--- src/rtl/ama_riscv_spec_ctrl.sv ---
// Speculation controller: tracks one in-flight conditional branch, reports resolve/outcome for predictor training,
// and redirects fetch on a mispredict. Optional SPEC_STATS_EN adds saturating resolve/mispredict counters.
module ama_riscv_spec_ctrl #(
    parameter int unsigned ARCH_W = 32,
    parameter int unsigned STAT_W = 32
) (
    input  logic              clk,
    input  logic              rst,
    input  logic              pipe_stall,
    input  logic              dec_branch,
    input  logic [ARCH_W-1:0] dec_pc,
    input  logic [ARCH_W-1:0] dec_br_tgt,
    input  logic              bp_pred,
    input  logic              exe_br_valid,
    input  logic              exe_br_taken,
    output logic              spec_enter,
    output logic              spec_resolve,
    output logic              br_res,
    output logic [ARCH_W-1:0] pc_exe,
    output logic              dec_hold,
    output logic              flush,
    output logic              redirect,
    output logic [ARCH_W-1:0] redirect_pc,
    output logic              spec_err,
    output logic [STAT_W-1:0] stat_br_cnt,
    output logic [STAT_W-1:0] stat_mp_cnt
);

    localparam logic [1:0] IDLE    = 2'd0;
    localparam logic [1:0] SPEC    = 2'd1;
    localparam logic [1:0] RECOVER = 2'd2;

    logic [1:0]        state;
    logic [1:0]        state_nxt;
    logic              pred_q;
    logic [ARCH_W-1:0] tgt_q;
    logic [ARCH_W-1:0] fall_q;
    logic              mispredict;

    assign spec_resolve = (state == SPEC) & exe_br_valid;
    assign br_res       = exe_br_taken;
    assign mispredict   = spec_resolve & (exe_br_taken != pred_q);
    assign spec_enter   = dec_branch & ~pipe_stall & ~dec_hold;

    // Decode hold: wrong-path decode on mispredict, recovery bubble, or a second branch while one is in flight
    always_comb begin
        dec_hold = 1'b0;
        case (state)
            SPEC: begin
                if (exe_br_valid) dec_hold = mispredict;
                else              dec_hold = dec_branch;
            end
            RECOVER: dec_hold = 1'b1;
            default: dec_hold = 1'b0;
        endcase
    end

    always_ff @(posedge clk or posedge rst) begin
        if (rst) state <= IDLE;
        else     state <= state_nxt;
    end

    always_comb begin
        state_nxt = state;
        case (state)
            IDLE: begin
                if (spec_enter) state_nxt = SPEC;
            end
            SPEC: begin
                if (exe_br_valid) begin
                    if (mispredict)      state_nxt = RECOVER;
                    else if (spec_enter) state_nxt = SPEC;
                    else                 state_nxt = IDLE;
                end
            end
            RECOVER: state_nxt = IDLE;
            default: state_nxt = IDLE;
        endcase
    end

    // Window capture; spec_enter is already gated by dec_hold so it covers back-to-back entry too
    always_ff @(posedge clk or posedge rst) begin
        if (rst) begin
            pc_exe <= '0;
            pred_q <= 1'b0;
            tgt_q  <= '0;
            fall_q <= '0;
        end else if (spec_enter) begin
            pc_exe <= dec_pc;
            pred_q <= bp_pred;
            tgt_q  <= dec_br_tgt;
            fall_q <= dec_pc + ARCH_W'(4);
        end
    end

    always_ff @(posedge clk or posedge rst) begin
        if (rst) begin
            flush       <= 1'b0;
            redirect    <= 1'b0;
            redirect_pc <= '0;
            spec_err    <= 1'b0;
        end else begin
            flush    <= mispredict;
            redirect <= mispredict;
            if (mispredict) redirect_pc <= exe_br_taken ? tgt_q : fall_q;
            if ((state == IDLE) && exe_br_valid) spec_err <= 1'b1;
        end
    end

`ifdef SPEC_STATS_EN
    localparam logic [STAT_W-1:0] STAT_MAX = '1;

    always_ff @(posedge clk or posedge rst) begin
        if (rst) begin
            stat_br_cnt <= '0;
            stat_mp_cnt <= '0;
        end else begin
            if (spec_resolve && (stat_br_cnt != STAT_MAX)) stat_br_cnt <= stat_br_cnt + STAT_W'(1);
            if (mispredict && (stat_mp_cnt != STAT_MAX))   stat_mp_cnt <= stat_mp_cnt + STAT_W'(1);
        end
    end
`else
    assign stat_br_cnt = '0;
    assign stat_mp_cnt = '0;
`endif

endmodule

--- config.mk ---
export PLATFORM = ihp-sg13g2
export DESIGN_NAME = ama_riscv_spec_ctrl
export DESIGN_NICKNAME = d
export VERILOG_FILES = /design/src/rtl/ama_riscv_spec_ctrl.sv
export SDC_FILE = /design/constraint.sdc
export NUM_CORES = 1
export LEC_CHECK = 0
export BUFFER_PORTS_ARGS = -buffer_cell sg13g2_buf_2
export CORE_ASPECT_RATIO = 1.25
export CORE_MARGIN = 22
export CORE_UTILIZATION = 56
export DETAILED_ROUTE_END_ITERATION = 7
export HOLD_SLACK_MARGIN = 0.06
export PLACE_DENSITY = 0.87
export SYNTH_ARGS = -nofsm -noshare
export SYNTH_HDL_FRONTEND = slang
export SYNTH_SLANG_ARGS = --single-unit
--- constraint.sdc ---
create_clock -name clk -period 6.7 [get_ports clk]
set_input_delay 1.005 -clock clk [delete_from_list [all_inputs] [get_ports clk]]
set_output_delay 1.005 -clock clk [all_outputs]
set_load 0.05 [all_outputs]
--- ihp-sg13g2_excerpts/config.mk ---
# Excerpt of ihp-sg13g2/config.mk
# The design's config.mk overrides what is set with ?=.
export DONT_USE_CELLS += \
sg13g2_lgcp_1 \
sg13g2_sighold \
sg13g2_slgcp_1 \
sg13g2_dfrbp_2
export IO_PLACER_V ?= Metal2
export IO_PLACER_H ?= Metal3
export MIN_ROUTING_LAYER    ?= Metal2
export MAX_ROUTING_LAYER    ?= Metal5
--- ihp-sg13g2_excerpts/tech.lef ---
# Excerpt of ihp-sg13g2/lef/sg13g2_tech.lef
LAYER Metal1
  TYPE ROUTING ;
  DIRECTION HORIZONTAL ;
  PITCH 0.42 ;
  WIDTH 0.16 ;
END Metal1
LAYER Metal2
  TYPE ROUTING ;
  DIRECTION VERTICAL ;
  PITCH 0.48 ;
  WIDTH 0.20 ;
END Metal2
LAYER Metal3
  TYPE ROUTING ;
  DIRECTION HORIZONTAL ;
  PITCH 0.42 ;
  WIDTH 0.20 ;
END Metal3
LAYER Metal4
  TYPE ROUTING ;
  DIRECTION VERTICAL ;
  PITCH 0.48 ;
  WIDTH 0.20 ;
END Metal4
LAYER Metal5
  TYPE ROUTING ;
  DIRECTION HORIZONTAL ;
  PITCH 0.42 ;
  WIDTH 0.20 ;
END Metal5
# Excerpt of ihp-sg13g2/lef/sg13g2_stdcell.lef
SITE CoreSite
  CLASS CORE ;
  SIZE 0.48 BY 3.78 ;
END CoreSite
--- ihp-sg13g2_excerpts/setRC.tcl ---
# Excerpt of ihp-sg13g2/setRC.tcl
# Resistance in kohm and capacitance in pF, per um of wire. Final timing uses extracted values instead.
set_layer_rc -layer Metal2 -resistance 2.53519E-03 -capacitance 1.69121E-04
set_layer_rc -layer Metal3 -resistance 1.54329E-03 -capacitance 1.82832E-04
set_layer_rc -layer Metal4 -resistance 6.31424E-04 -capacitance 1.66454E-04
set_layer_rc -layer Metal5 -resistance 6.84051E-04 -capacitance 8.57431E-05
set_wire_rc -signal -resistance 2.07259E-03 -capacitance 1.73072E-04
set_wire_rc -clock -resistance 2.48603E-03 -capacitance 1.44812E-04
--- ihp-sg13g2_excerpts/cells.lib ---
/* An excerpt, not the whole library; the values are those that the flow read. Cells: for some kinds
   of gate, the type with the most total area after synthesis of run 1. It also covers part of the
   worst setup path after layout of run 1. Some of that path's arcs have their delay table, with
   only the index points near the path's slews and loads. Of an arc's conditions, only those that
   set its delay on the path are kept. Further tables are examples, with their first few index
   points only. Other cells, attributes and tables are omitted. */
/* ihp-sg13g2/lib/sg13g2_stdcell_typ_1p20V_25C.lib */
library (sg13g2_stdcell_typ_1p20V_25C) {
  delay_model : table_lookup;
  capacitive_load_unit (1,pf);
  leakage_power_unit : "1pW";
  time_unit : "1ns";
  voltage_unit : "1V";
  input_threshold_pct_fall : 50;
  input_threshold_pct_rise : 50;
  nom_temperature : 25;
  nom_voltage : 1.2;
  output_threshold_pct_fall : 50;
  output_threshold_pct_rise : 50;
  slew_lower_threshold_pct_fall : 20;
  slew_lower_threshold_pct_rise : 20;
  slew_upper_threshold_pct_fall : 80;
  slew_upper_threshold_pct_rise : 80;
  operating_conditions (sg13g2_stdcell_typ_1p20V_25C) {
    process : 1;
    temperature : 25;
    voltage : 1.2;
  }
  lu_table_template (TIMING_DELAY_7x7ds1) {
    variable_1 : input_net_transition;
    variable_2 : total_output_net_capacitance;
  }
  power_lut_template (passive_POWER_7x1ds1) {
    variable_1 : input_transition_time;
  }
  cell (sg13g2_a21oi_1) {
    area : 9.072;
    cell_leakage_power : 114.477;
    pin (Y) {
      direction : "output";
      function : "!((A1*A2)+B1)";
    }
    pin (A1) {
      direction : "input";
      capacitance : 0.00301392;
    }
    pin (A2) {
      direction : "input";
      capacitance : 0.00304949;
    }
    pin (B1) {
      direction : "input";
      capacitance : 0.00287829;
    }
  }
  cell (sg13g2_buf_1) {
    area : 7.2576;
    pin (X) {
      direction : "output";
      function : "A";
      timing () {
        related_pin : "A";
        timing_sense : positive_unate;
        timing_type : combinational;
        cell_rise (TIMING_DELAY_7x7ds1) {
          index_1 ("0.0966, 0.174, 0.3294");
          index_2 ("0.001, 0.0234, 0.039");
          values ( \
            "0.0829743, 0.149228, 0.192875", \
            "0.103788, 0.170779, 0.214343", \
            "0.132908, 0.202704, 0.246186" \
          );
        }
      }
    }
    pin (A) {
      direction : "input";
      capacitance : 0.00226339;
    }
  }
  cell (sg13g2_dfrbpq_1) {
    area : 48.9888;
    cell_leakage_power : 510.516;
    pin (Q) {
      direction : "output";
      function : "IQ";
    }
    pin (CLK) {
      direction : "input";
      capacitance : 0.00276968;
      internal_power () {
        rise_power (passive_POWER_7x1ds1) {
          index_1 ("0.0186, 0.0966");
          values ( \
            "0.0110468, 0.0106605" \
          );
        }
      }
    }
    pin (D) {
      direction : "input";
      capacitance : 0.00141962;
    }
    pin (RESET_B) {
      direction : "input";
      capacitance : 0.00508666;
    }
    ff (IQ,IQN) {
      clear : "RESET_B'";
      clocked_on : "CLK";
      next_state : "D";
    }
  }
  cell (sg13g2_mux2_1) {
    area : 18.144;
    cell_leakage_power : 246.339;
    pin (X) {
      direction : "output";
      function : "(!S*A0)+(S*A1)";
      timing () {
        related_pin : "S";
        timing_sense : negative_unate;
        timing_type : combinational;
        when : "(A0 * !A1)";
        cell_fall (TIMING_DELAY_7x7ds1) {
          index_1 ("0.0186, 0.0966, 0.174");
          index_2 ("0.001, 0.0234, 0.039");
          values ( \
            "0.138607, 0.204684, 0.240811", \
            "0.171992, 0.237997, 0.274246", \
            "0.193266, 0.259153, 0.295551" \
          );
        }
      }
    }
    pin (A0) {
      direction : "input";
      capacitance : 0.00278055;
    }
    pin (A1) {
      direction : "input";
      capacitance : 0.00288461;
    }
    pin (S) {
      direction : "input";
      capacitance : 0.00505031;
    }
  }
  cell (sg13g2_nor2_1) {
    area : 7.2576;
    pin (Y) {
      direction : "output";
      function : "!(A+B)";
      timing () {
        related_pin : "A";
        timing_sense : negative_unate;
        timing_type : combinational;
        cell_rise (TIMING_DELAY_7x7ds1) {
          index_1 ("0.0186, 0.0966");
          index_2 ("0.0234, 0.039");
          values ( \
            "0.172917, 0.262696", \
            "0.20404, 0.294121" \
          );
        }
      }
    }
    pin (A) {
      direction : "input";
      capacitance : 0.00304068;
    }
    pin (B) {
      direction : "input";
      capacitance : 0.00291906;
    }
  }
  cell (sg13g2_xnor2_1) {
    area : 14.5152;
    pin (Y) {
      direction : "output";
      function : "!(A^B)";
      timing () {
        related_pin : "A";
        timing_sense : non_unate;
        timing_type : combinational;
        cell_rise (TIMING_DELAY_7x7ds1) {
          index_1 ("0.0186, 0.0966, 0.174");
          index_2 ("0.001, 0.0234");
          values ( \
            "0.0543961, 0.186415", \
            "0.0819378, 0.218583", \
            "0.0990472, 0.246367" \
          );
        }
      }
    }
    pin (A) {
      direction : "input";
      capacitance : 0.00562179;
    }
    pin (B) {
      direction : "input";
      capacitance : 0.00508831;
    }
  }
}
== The excerpt's cells in the synthesized netlist of run 1 ==
Instances and area
  dfrbpq_1: number 131, area 6417.5 um^2
  mux2_1: number 64, area 1161.2 um^2
  a21oi_1: number 94, area 852.8 um^2
  buf_1: number 81, area 587.9 um^2
  nor2_1: number 70, area 508.0 um^2
  xnor2_1: number 7, area 101.6 um^2
  other types (23): number 140, area 1560.4 um^2
  all cells: number 587, area 11189.4 um^2

== Cell delays on the worst setup path of the routed design of run 1 ==
Extracted parasitics: loads include the wires, and delays are computed at the effective capacitance, not at the whole load.
Start of the path
  path kind: input to register
  input arrival: 1.0050 ns
Arcs
  buf_2: pins A->X, edges fall->fall, input wire delay 0.0000 ns, slew at the input 0.0001 ns, fanout 2, load capacitance 0.0103 pF, cell delay 0.0648 ns, arrival at the output 1.0698 ns
  xnor2_1: pins A->Y, edges fall->rise, input wire delay 0.0001 ns, slew at the input 0.0276 ns, fanout 3, load capacitance 0.0123 pF, cell delay 0.1246 ns, arrival at the output 1.1945 ns
  o21ai_1: pins A2->Y, edges rise->fall, input wire delay 0.0001 ns, slew at the input 0.1297 ns, fanout 3, load capacitance 0.0114 pF, cell delay 0.1207 ns, arrival at the output 1.3153 ns
  nor2_1: pins A->Y, edges fall->rise, input wire delay 0.0002 ns, slew at the input 0.0881 ns, fanout 7, load capacitance 0.0294 pF, cell delay 0.2347 ns, arrival at the output 1.5502 ns
  buf_1: pins A->X, edges rise->rise, input wire delay 0.0003 ns, slew at the input 0.2529 ns, fanout 6, load capacitance 0.0385 pF, cell delay 0.2288 ns, arrival at the output 1.7793 ns
  buf_1: pins A->X, edges rise->rise, input wire delay 0.0007 ns, slew at the input 0.1629 ns, fanout 5, load capacitance 0.0218 pF, cell delay 0.1628 ns, arrival at the output 1.9428 ns
  buf_1: pins A->X, edges rise->rise, input wire delay 0.0001 ns, slew at the input 0.0973 ns, fanout 7, load capacitance 0.0389 pF, cell delay 0.1927 ns, arrival at the output 2.1356 ns
  buf_1: pins A->X, edges rise->rise, input wire delay 0.0004 ns, slew at the input 0.1638 ns, fanout 6, load capacitance 0.0278 pF, cell delay 0.1800 ns, arrival at the output 2.3161 ns
  buf_1: pins A->X, edges rise->rise, input wire delay 0.0006 ns, slew at the input 0.1200 ns, fanout 7, load capacitance 0.0323 pF, cell delay 0.1803 ns, arrival at the output 2.4970 ns
  buf_1: pins A->X, edges rise->rise, input wire delay 0.0005 ns, slew at the input 0.1375 ns, fanout 7, load capacitance 0.0295 pF, cell delay 0.1774 ns, arrival at the output 2.6749 ns
  buf_1: pins A->X, edges rise->rise, input wire delay 0.0004 ns, slew at the input 0.1264 ns, fanout 6, load capacitance 0.0343 pF, cell delay 0.1876 ns, arrival at the output 2.8629 ns
  mux2_1: pins S->X, edges rise->fall, input wire delay 0.0006 ns, slew at the input 0.1455 ns, fanout 1, load capacitance 0.0045 pF, cell delay 0.1958 ns, arrival at the output 3.0592 ns
At the end point
  arrival: 3.0593 ns
  required time: 6.9366 ns
  setup slack: 3.8773 ns

==> results.md, run 1 <==
- Worst Path Class, Setup: input pin to register
- Mean Syn Cell Area: 19.1 um^2
- Cts-stage hold buffer count: 0
- Area occupied by multi-input gates: 3800 um^2
- Share of layout cells above drive strength 1: 24.1%
- Hold Slack: 301 ps
- Reg2Reg Launch Point: state[1]$_DFFE_PP0P_
- Avg Vias per Cell: 5.87
- CTS resizes: 0
- Setup bufs post-CTS: 0
- Lkg Pwr: 471 nW
- Pre-CTS setup slack: 3530 ps
- Failing checks: max-fanout violations
- CTS Buffer Depth: 3
- PwrDens: 227 nW/um^2
- Reg2Reg Setup Slack: 4360 ps
- Clk sink count: 131
- Wire length per cell: 30.4 um
- MaxCap Viol Count: 0
- Library cells used by synthesis: 29
- Top area cells in the synthesized netlist: dfrbpq_1, mux2_1, a21oi_1, buf_1, nor2_1
- Max-slew headroom: 84.5%
- Critical path peak fanout: 7
- YS warnings: 1
- Die Width: 170 um
- Post-Syn Area: 11200 um^2
- Worst vdd ir: 0.00241 V
- DRT Wirelength: 24400 um
- Tot Pwr: 3.17 mW
- Skew-Pair Late Insertion Delay: 370 ps
- GRT overflow: 0
- Register Area: 6420 um^2
- IO Count: 206
- Reg2reg end: tgt_q[13]$_DFFE_PP0P_
- CP Launch Type: input pin
- DIE AREA: 34400 um^2
- H-tree depth: 5
- Via count: 4698
- Ys flop type: dfrbpq_1
- TNS Setup: 0 ps
- Area grow syn2layout: 24.9%
- Max Fclk: 354 MHz
- PortBufs: 141
- CTS tree: done
- Share of the synthesized area in the top cell type: 57.4%
- TritonRoute pass-1 iters: 5
- Crit path from: exe_br_taken
- Post-Syn Instances: 587
- Status: finished with violations
- Final RePlAce weighted congestion: 0.600
- Reg2reg path depth: 11
- Diode count: 0
- CTS Buf Count: 49
- Final Hold Vio Count: 0
- Critical Path AT: 3060 ps
- Tcrit/Tclk final: 42.1%
- Area leader, netlist: dfrbpq_1
- Final setup fails: 0
- Worst path required time: 6940 ps
- Initial Util: 57.2%
- Post-route setup slack: 3880 ps
- Worst setup EP type: register
- Initial antenna violation count: 0
- Die Y: 202 um
- Largest net degree at the start of global routing: 17
- Final Max Slew Viols: 0
- Max Clock Skew: 16.7 ps
- Row count: 41
- ANT nets after route: 0
- DRC: 0
- RSZ-0062 raised after global routing: false
- GRT Total Usage: 9.42%
- Count leader, synth: dfrbpq_1
- #FFs+latches synth: 131
- Min Tclk post-route: 2820 ps
- Vias in the first global route: 5027
- Commonest cells post-synth: dfrbpq_1, a21oi_1, buf_1
- First-pass GRT wire length: 36900 um
- Detail Placement HPWL: 18700 um
- Measured slew at the worst slew-check pin: 388 ps
- FILL cells: 803
- Seq/Total Area, Yosys: 57.4%
- Layout Nets: 871
- Pins over their fanout limit: 1
- Post-DP Area: 12500 um^2
- Root buffer cell: buf_8
- Tightest Hold Check Type: register to register
- Clock transition at path regs: 20 ps
- End point of the critical path: tgt_q[13]$_DFFE_PP0P_
- Final instance area: 14000 um^2
- Core area: 19600 um^2
- Drt first-iter violations: 182
- N_taps: 0
[cells by family after synthesis]
logic type	after synthesis	share of synthesized area [%]
muxes	65	10.6
xor gates and xnor gates	29	3.76
and+or+nand+nor	151	11.6
other	1	0.0649
DFF	131	57.4
AOI/OAI and AO/OA	98	7.98
buffers and inverters	112	8.66
[cell type report]
type | instances | area share, %
Sequential cell | 131 | 45.9
Multi-Input combinational cell | 343 | 27.2
Timing Repair Buffer | 203 | 12.4
Clock buffer | 49 | 10.8
Tie cell | 64 | 3.32
Inverter | 8 | 0.312
Clock inverter | 3 | 0.117
[power by group]
part           internal (mW)  switching [mW]
clock                  0.707           0.283
combinational          0.233           0.469
sequential              1.39          0.0924
total                   2.33           0.844
[registers in the layout, summed over array words and instances, names as in the netlist]
name,flops
redirect_pc,32
redirect,1
spec_err,1
fall_q,30
state,2
pc_exe,32
pred_q,1
tgt_q,32
[through the flow]
stage	util [%]	cells
global route	71.4	801
floorplan	-	650
detailed placement	63.6	749
CTS	71.4	801
global placement	63.6	749
finish	71.4	801
[per-layer routing]
metal,wire length (um),up-vias,global-route usage (%)
Metal3,10600,88,14.5
Metal1,-,2384,-
Metal5,0,-,0
Metal4,574,0,0.334
Metal2,13200,2226,23.8
[critical path, stage by stage]
cell and delay (ps):
buf_2 60, xnor2_1 120, o21ai_1 120, nor2_1 230, buf_1 230, buf_1 160, buf_1 190, buf_1 180
buf_1 180, buf_1 180, buf_1 190, mux2_1 200
[how the worst min path moves through the flow]
stage | startpoint | endpoint | slack [ps] | cells after the start
after floorplan | state[1]$_DFFE_PP0P_ | state[0]$_DFFE_PP0P_ | 260 | 1
after global placement | state[1]$_DFFE_PP0P_ | state[0]$_DFFE_PP0P_ | 280 | 1
after detailed placement | redirect_pc[0]$_DFFE_PP0P_ | redirect_pc[0]$_DFFE_PP0P_ | 290 | 2
after CTS | redirect_pc[1]$_DFFE_PP0P_ | redirect_pc[1]$_DFFE_PP0P_ | 300 | 2
after global routing | fall_q[22]$_DFFE_PP0P_ | fall_q[22]$_DFFE_PP0P_ | 310 | 2
final | fall_q[22]$_DFFE_PP0P_ | fall_q[22]$_DFFE_PP0P_ | 300 | 2
[layout by cell type (no fill, tap or decap)]
cell type,netlist,routed
nor4_2,1,1
nor2_1,70,70
and2_1,1,1
nand3b_1,1,1
and4_1,2,2
dfrbpq_1,131,131
nand3_1,11,11
or2_1,2,2
xnor2_1,7,7
inv_1,8,11
tielo,1,64
buf_2,6,141
o21ai_1,3,3
buf_16,0,16
buf_1,81,62
nand2b_1,3,3
xor2_1,22,22
buf_8,4,33
nor2b_1,32,32
nor3_1,2,2
nand4_1,10,10
nand2_1,9,9
a21o_1,1,1
or3_1,1,1
and3_1,5,5
mux2_2,1,1
a21oi_1,94,94
and4_2,1,1
mux2_1,64,64
Power figures use the tool's default switching activity.
==> run 2: changes to the inputs <==
Settings changed: CORE_UTILIZATION 56 to 52, PLACE_DENSITY 0.87 to 0.82.
Clock period 6.7 ns to 3 ns, I/O delays scaled along.
==> results.md, run 2 (synthesis results as in run 1) <==
- Status: finished with violations
- Failing checks: max-fanout violations
- GRT overflow: 0 (unchanged)
- N_taps: 0 (unchanged)
- Largest net degree at the start of global routing: 17 (unchanged)
- ANT nets after route: 0 (unchanged)
- Most common cell after layout, fill and taps aside: buf_2
- PortBufs: 141 (unchanged)
- Commonest cells after routing, fill and taps aside: buf_2, dfrbpq_1, a21oi_1, nor2_1, buf_1
- Pins over their fanout limit: 1 (unchanged)
- Vias in the first global route: 4898 (-2.6%)
- Cts-stage hold buffer count: 0 (unchanged)
- Final Hold Vio Count: 0 (unchanged)
- Avg Vias per Cell: 5.65 (-3.6%)
- Hold depth: 2 (unchanged)
- Area grow syn2layout: 25.3%
- Worst setup EP type: output port
- Lkg Pwr: 575 nW (+22%)
- Min-delay src: dec_br_tgt[16]
- DRT Wirelength: 23900 um (-2.0%)
- Worst path required time: 2550 ps (-4390 ps)
- Core area: 21300 um^2 (+8.9%)
- Final Max Slew Viols: 0 (unchanged)
- H-tree depth: 5 (unchanged)
- CP Launch Type: input pin
- Pre-CTS setup slack: 1010 ps (-2520 ps)
- Critical Path AT: 1390 ps (-1670 ps)
- Crit path max-delay family: buffers and inverters
- Final RePlAce weighted congestion: 0.621 (+3.5%)
- Critical path peak fanout: 8 (+1)
- DIE AREA: 36400 um^2 (+5.8%)
- Post-DP Area: 12500 um^2 (+0.36%)
- Most Crowded Layer GR: Metal2
- GR Util Metal3: 13.9% (-0.57 points)
- Share of layout cells above drive strength 1: 24.0% (-0.055 points)
- FILL cells: 947 (+18%)
- Die Width: 175 um (+2.8%)
- Reg2Reg Setup Slack: 1370 ps (-2990 ps)
- Initial Util: 52.5% (-4.7 points)
- Placed cells: 755 (+0.80%)
- Diode count: 0 (unchanged)
- Row count: 43 (+4.9%)
- Metal4 Use GR: 0% (-0.33 points)
- Cell mode on critical path: buf_2
- Min Tclk post-route: 1840 ps
- Post-route setup slack: 1160 ps (-2720 ps)
- Wire length per cell: 29.6 um (-2.7%)
- Skew-Pair Late Insertion Delay: 360 ps (about the same)
- Top Registers: pc_exe: 32 flops, redirect_pc: 32 flops, tgt_q: 32 flops
- GRT Total Usage: 8.81% (-0.61 points)
- Initial antenna violation count: 0 (unchanged)
- GRT Metal2 Usage: 22.4% (-1.5 points)
- Worst Path Class, Setup: input pin to output port
- TritonRoute pass-1 iters: 4 (-1)
- Root buffer cell: buf_8
- Reg2reg end: tgt_q[14]$_DFFE_PP0P_
- Worst path bufs/invs: 2 (-6)
- DRC: 0 (unchanged)
- PwrDens: 505 nW/um^2 (+120%)
- Die Y: 208 um (+3.0%)
- Setup bufs post-CTS: 0 (unchanged)
- Drt first-iter violations: 181 (-0.55%)
- MaxCap Viol Count: 0 (unchanged)
- CTS Buffer Depth: 3 (unchanged)
- Clk sink count: 131 (unchanged)
- Worst vdd ir: 0.00448 V (+86%)
- CP max stage delay: 300 ps (+70 ps)
- Detail Placement HPWL: 18900 um (+1.1%)
- Tcrit/Tclk final: 61.5%
- CTS resizes: 0 (unchanged)
- Layout Nets: 877 (+0.69%)
- CP Cell Sequence: buf_2 -> xnor2_1 -> o21ai_1 -> nor2_1 -> buf_2
- Final setup fails: 0 (unchanged)
- Hold Path Sink: tgt_q[16]$_DFFE_PP0P_
- Via count: 4561 (-2.9%)
- Final instance area: 14000 um^2 (+0.32%)
- Reg2reg path depth: 7 (-4)
- Max Fclk: 542 MHz
- CP max stage cell: nor2_1
- TNS Setup: 0 ps (unchanged)
- Max Clock Skew: 6.76 ps (-9.99 ps)
- CTS Buf Count: 49 (unchanged)
- Max-slew headroom: 85.8% (+1.2 points)
- Measured slew at the worst slew-check pin: 357 ps (-31.1 ps)
- Clock transition at path regs: 20 ps (about the same)
- IO Count: 206 (unchanged)
- Reg2Reg Launch Point: state[1]$_DFFE_PP0P_
- Post-Layout Cell Count: 807 (+0.75%)
- Tightest Hold Check Type: input pin to register
- CTS tree: done
- First-pass GRT wire length: 35600 um (-3.5%)
- RSZ-0062 raised after global routing: false
==> run 2: cell count changes in the layout (fill, tap and decap cells not counted), sizes merged <==
cell | previous run | this run
buf | 252 | 258
==> run 2: per-layer routing <==
layer | vias up | wire length (um) | part of all wire [%]
Metal5 | - | 0 | 0
Metal4 | 0 | 330 | 1.4
Metal3 | 62 | 10700 | 45
Metal2 | 2100 | 12800 | 54
Metal1 | 2399 | - | -
==> run 2: cell type report <==
class | count | area, um^2 | area share [%]
clock buffer | 49 | 1500 | 10.7
clock inverter | 3 | 16.3 | 0.117
inverter | 8 | 43.5 | 0.311
multi-input combinational | 343 | 3800 | 27.1
sequential | 131 | 6420 | 45.8
tie | 64 | 464 | 3.31
timing repair buffer | 209 | 1770 | 12.7
==> run 2: worst max path at each step <==
stage,startpoint,to,slack (ps),depth (start not counted)
3_5_place_dp,exe_br_taken,tgt_q[14]$_DFFE_PP0P_,1010,8
3_3_place_gp,exe_br_taken,tgt_q[14]$_DFFE_PP0P_,1080,8
2_1_floorplan,rst,fall_q[10]$_DFFE_PP0P_,100,1
5_1_grt,state[1]$_DFFE_PP0P_,spec_enter,1040,4
6_report,exe_br_taken,spec_enter,1160,5
4_1_cts,exe_br_taken,spec_enter,1150,5
==> run 2: stage by stage <==
step / power [mW] / utilization, % / hold slack (ps)
finish: 7.08 / 65.8 / 277
global route: 7.32 / 65.8 / 248
CTS: 7.10 / 65.8 / 259
detailed placement: 4.88 / 58.7 / 287
global placement: 4.82 / 58.7 / 273
floorplan: 4.42 / - / 264
==> run 2: report_power, final <==
group,total (mW),internal (mW),switching (mW)
clock,2.20,1.58,0.623
combinational,1.56,0.521,1.04
sequential,3.31,3.10,0.209
total,7.08,5.20,1.87
==> run 2: worst register-to-register path, delay by kind of cell, from the launching register on <==
family / cells / stage delay [ps]
AO/OA/AOI/OAI: 1 / 120
buffers and inverters: 3 / 540
flip-flops: 1 / 210
multiplexers: 1 / 200
AND/OR/NAND/NOR: 2 / 430
==> run 3: changes to the inputs <==
Settings changed: CORE_UTILIZATION 52 to 47, PLACE_DENSITY 0.82 to 0.78.
Clock period 3 ns to 1.55 ns, I/O delays scaled along.
==> results.md, run 3 (synthesis results as in run 1) <==
- Status: finished with violations
- Failing checks: max-fanout violations
- Final setup fails: 0 (unchanged)
- Max Clock Skew: 21.6 ps (+14.9 ps)
- First-pass GRT wire length: 37800 um (+6.2%)
- Min Tclk post-route: 1450 ps
- Register Area: 6420 um^2 (unchanged)
- H-tree depth: 5 (unchanged)
- Lkg Pwr: 669 nW (+16%)
- CTS Buffer Depth: 3 (unchanged)
- DRT Wirelength: 25400 um (+6.5%)
- Area occupied by multi-input gates: 3800 um^2 (about the same)
- Tot Pwr: 13.9 mW (+96%)
- Measured slew at the worst slew-check pin: 229 ps (-128 ps)
- N_taps: 0 (unchanged)
- Commonest cells after routing, fill and taps aside: buf_2, dfrbpq_1, a21oi_1, buf_1, nor2_1
- Die Y: 217 um (+4.1%)
- Worst vdd ir: 0.00889 V (+99%)
- Layout Nets: 932 (+6.3%)
- DRC: 0 (unchanged)
- Area grow syn2layout: 32.3%
- Post-route setup slack: 99.5 ps (-1060 ps)
- Via count: 4873 (+6.8%)
- TritonRoute pass-1 iters: 4 (unchanged)
- Worst Path Class, Setup: register to output port
- GRT overflow: 0 (unchanged)
- Clk sink count: 131 (unchanged)
- Max-slew headroom: 90.9% (+5.1 points)
- ANT nets after route: 0 (unchanged)
- Detail Placement HPWL: 19300 um (+2.3%)
- Most common cell after layout, fill and taps aside: buf_2
- Wire length per cell: 29.5 um (-0.26%)
- Final RePlAce weighted congestion: 0.602 (-3.0%)
- Post-Layout Cell Count: 862 (+6.8%)
- CP Launch Type: register
- Critical Path AT: 1220 ps (-170 ps)
- Hold Slack: 72.8 ps (-204 ps)
- Initial antenna violation count: 0 (unchanged)
- PortBufs: 141 (unchanged)
- Tcrit/Tclk final: 93.6%
- GRT Total Usage: 8.52% (-0.29 points)
- Tightest Hold Check Type: input pin to register
- IO Count: 206 (unchanged)
- Largest net degree at the start of global routing: 17 (unchanged)
- Core area: 23400 um^2 (+10%)
- Die Width: 182 um (+3.9%)
- Skew-Pair Late Insertion Delay: 370 ps (about the same)
- Placed cells: 775 (+2.6%)
- Max Fclk: 689 MHz
- Initial Util: 47.8% (-4.8 points)
- Reg2reg path depth: 7 (unchanged)
- DIE AREA: 39400 um^2 (+8.1%)
- TNS Setup: 0 ps (unchanged)
- PwrDens: 937 nW/um^2 (+86%)
- Avg Vias per Cell: 5.65 (about the same)
- Top Registers: pc_exe: 32 flops, redirect_pc: 32 flops, tgt_q: 32 flops
- Pre-CTS setup slack: 129 ps (-878 ps)
- Share of layout cells above drive strength 1: 24.7% (+0.67 points)
- Final Max Slew Viols: 0 (unchanged)
- CTS Buf Count: 49 (unchanged)
- Hold depth: 2 (unchanged)
- Worst path required time: 1320 ps (-1230 ps)
- Critical path peak fanout: 5 (-3)
- Vias in the first global route: 5162 (+5.4%)
- Pins over their fanout limit: 1 (unchanged)
- Clock transition at path regs: 20 ps (about the same)
- Root buffer cell: buf_8
- Diode count: 0 (unchanged)
- MaxCap Viol Count: 0 (unchanged)
- CTS tree: done
- Final Hold Vio Count: 0 (unchanged)
- Worst setup EP type: output port
- Drt first-iter violations: 282 (+56%)
- FILL cells: 1097 (+16%)
- Row count: 45 (+4.7%)
run 3: where the power goes:
part / internal (mW) / switching, mW / total [mW]
logic: 1.09 / 2.06 / 3.14
clock network: 3.06 / 1.27 / 4.33
registers: 6.01 / 0.394 / 6.40
total: 10.2 / 3.72 / 13.9
run 3: stage by stage:
step,utilization [%],cell area (um^2)
detailed placement,54.2,12700
finish,63.2,14800
global route,63.2,14800
CTS,62.6,14700
floorplan,-,11700
global placement,54.2,12700
run 3: cell type report:
class / instances / area share, %
flip-flops and latches: 131 / 43.3
multi-input cells: 343 / 25.7
repair buffers: 264 / 17.3
clock buffers: 49 / 10.2
tie cells: 64 / 3.14
inverters: 8 / 0.331
clock inverters: 3 / 0.110
run 3: worst paths after layout:
kind,startpoint,endpoint,slack [ps]
worst max-delay path,state[0]$_DFFE_PP0P_,dec_hold,100
min in group asynchronous,rst,pc_exe[27]$_DFFE_PP0P_,230
max in group asynchronous,rst,redirect_pc[14]$_DFFE_PP0P_,910
worst max register to register,state[0]$_DFFE_PP0P_,redirect_pc[20]$_DFFE_PP0P_,250
worst min-delay path,dec_br_tgt[16],tgt_q[16]$_DFFE_PP0P_,70
worst min register to register,state[1]$_DFFE_PP0P_,state[0]$_DFFE_PP0P_,300
run 3: timing repair:
item                                   CTS  global route
gates resized for setup                  0             1
hold buffers                            27             8
endpoints found under the hold margin   27             8
setup buffers                            0             0
setup endpoints to repair                0             1
run 3: critical path: stages (launching register included):
cell and delay (ps):
dfrbpq_1 220, nand3b_1 130, o21ai_1 160, buf_1 120, a21o_1 80, buf_2 140
run 3: metal layers:
| metal | wire, um | vias to the layer above | global-route usage (%) | part of all wire, % |
|---|---|---|---|---|
| Metal1 | - | 2501 | - | - |
| Metal2 | 14100 | 2276 | 22.5 | 55 |
| Metal3 | 10700 | 96 | 12.6 | 42 |
| Metal4 | 682 | 0 | 0.125 | 2.7 |
| Metal5 | 0 | - | 0 | 0 |
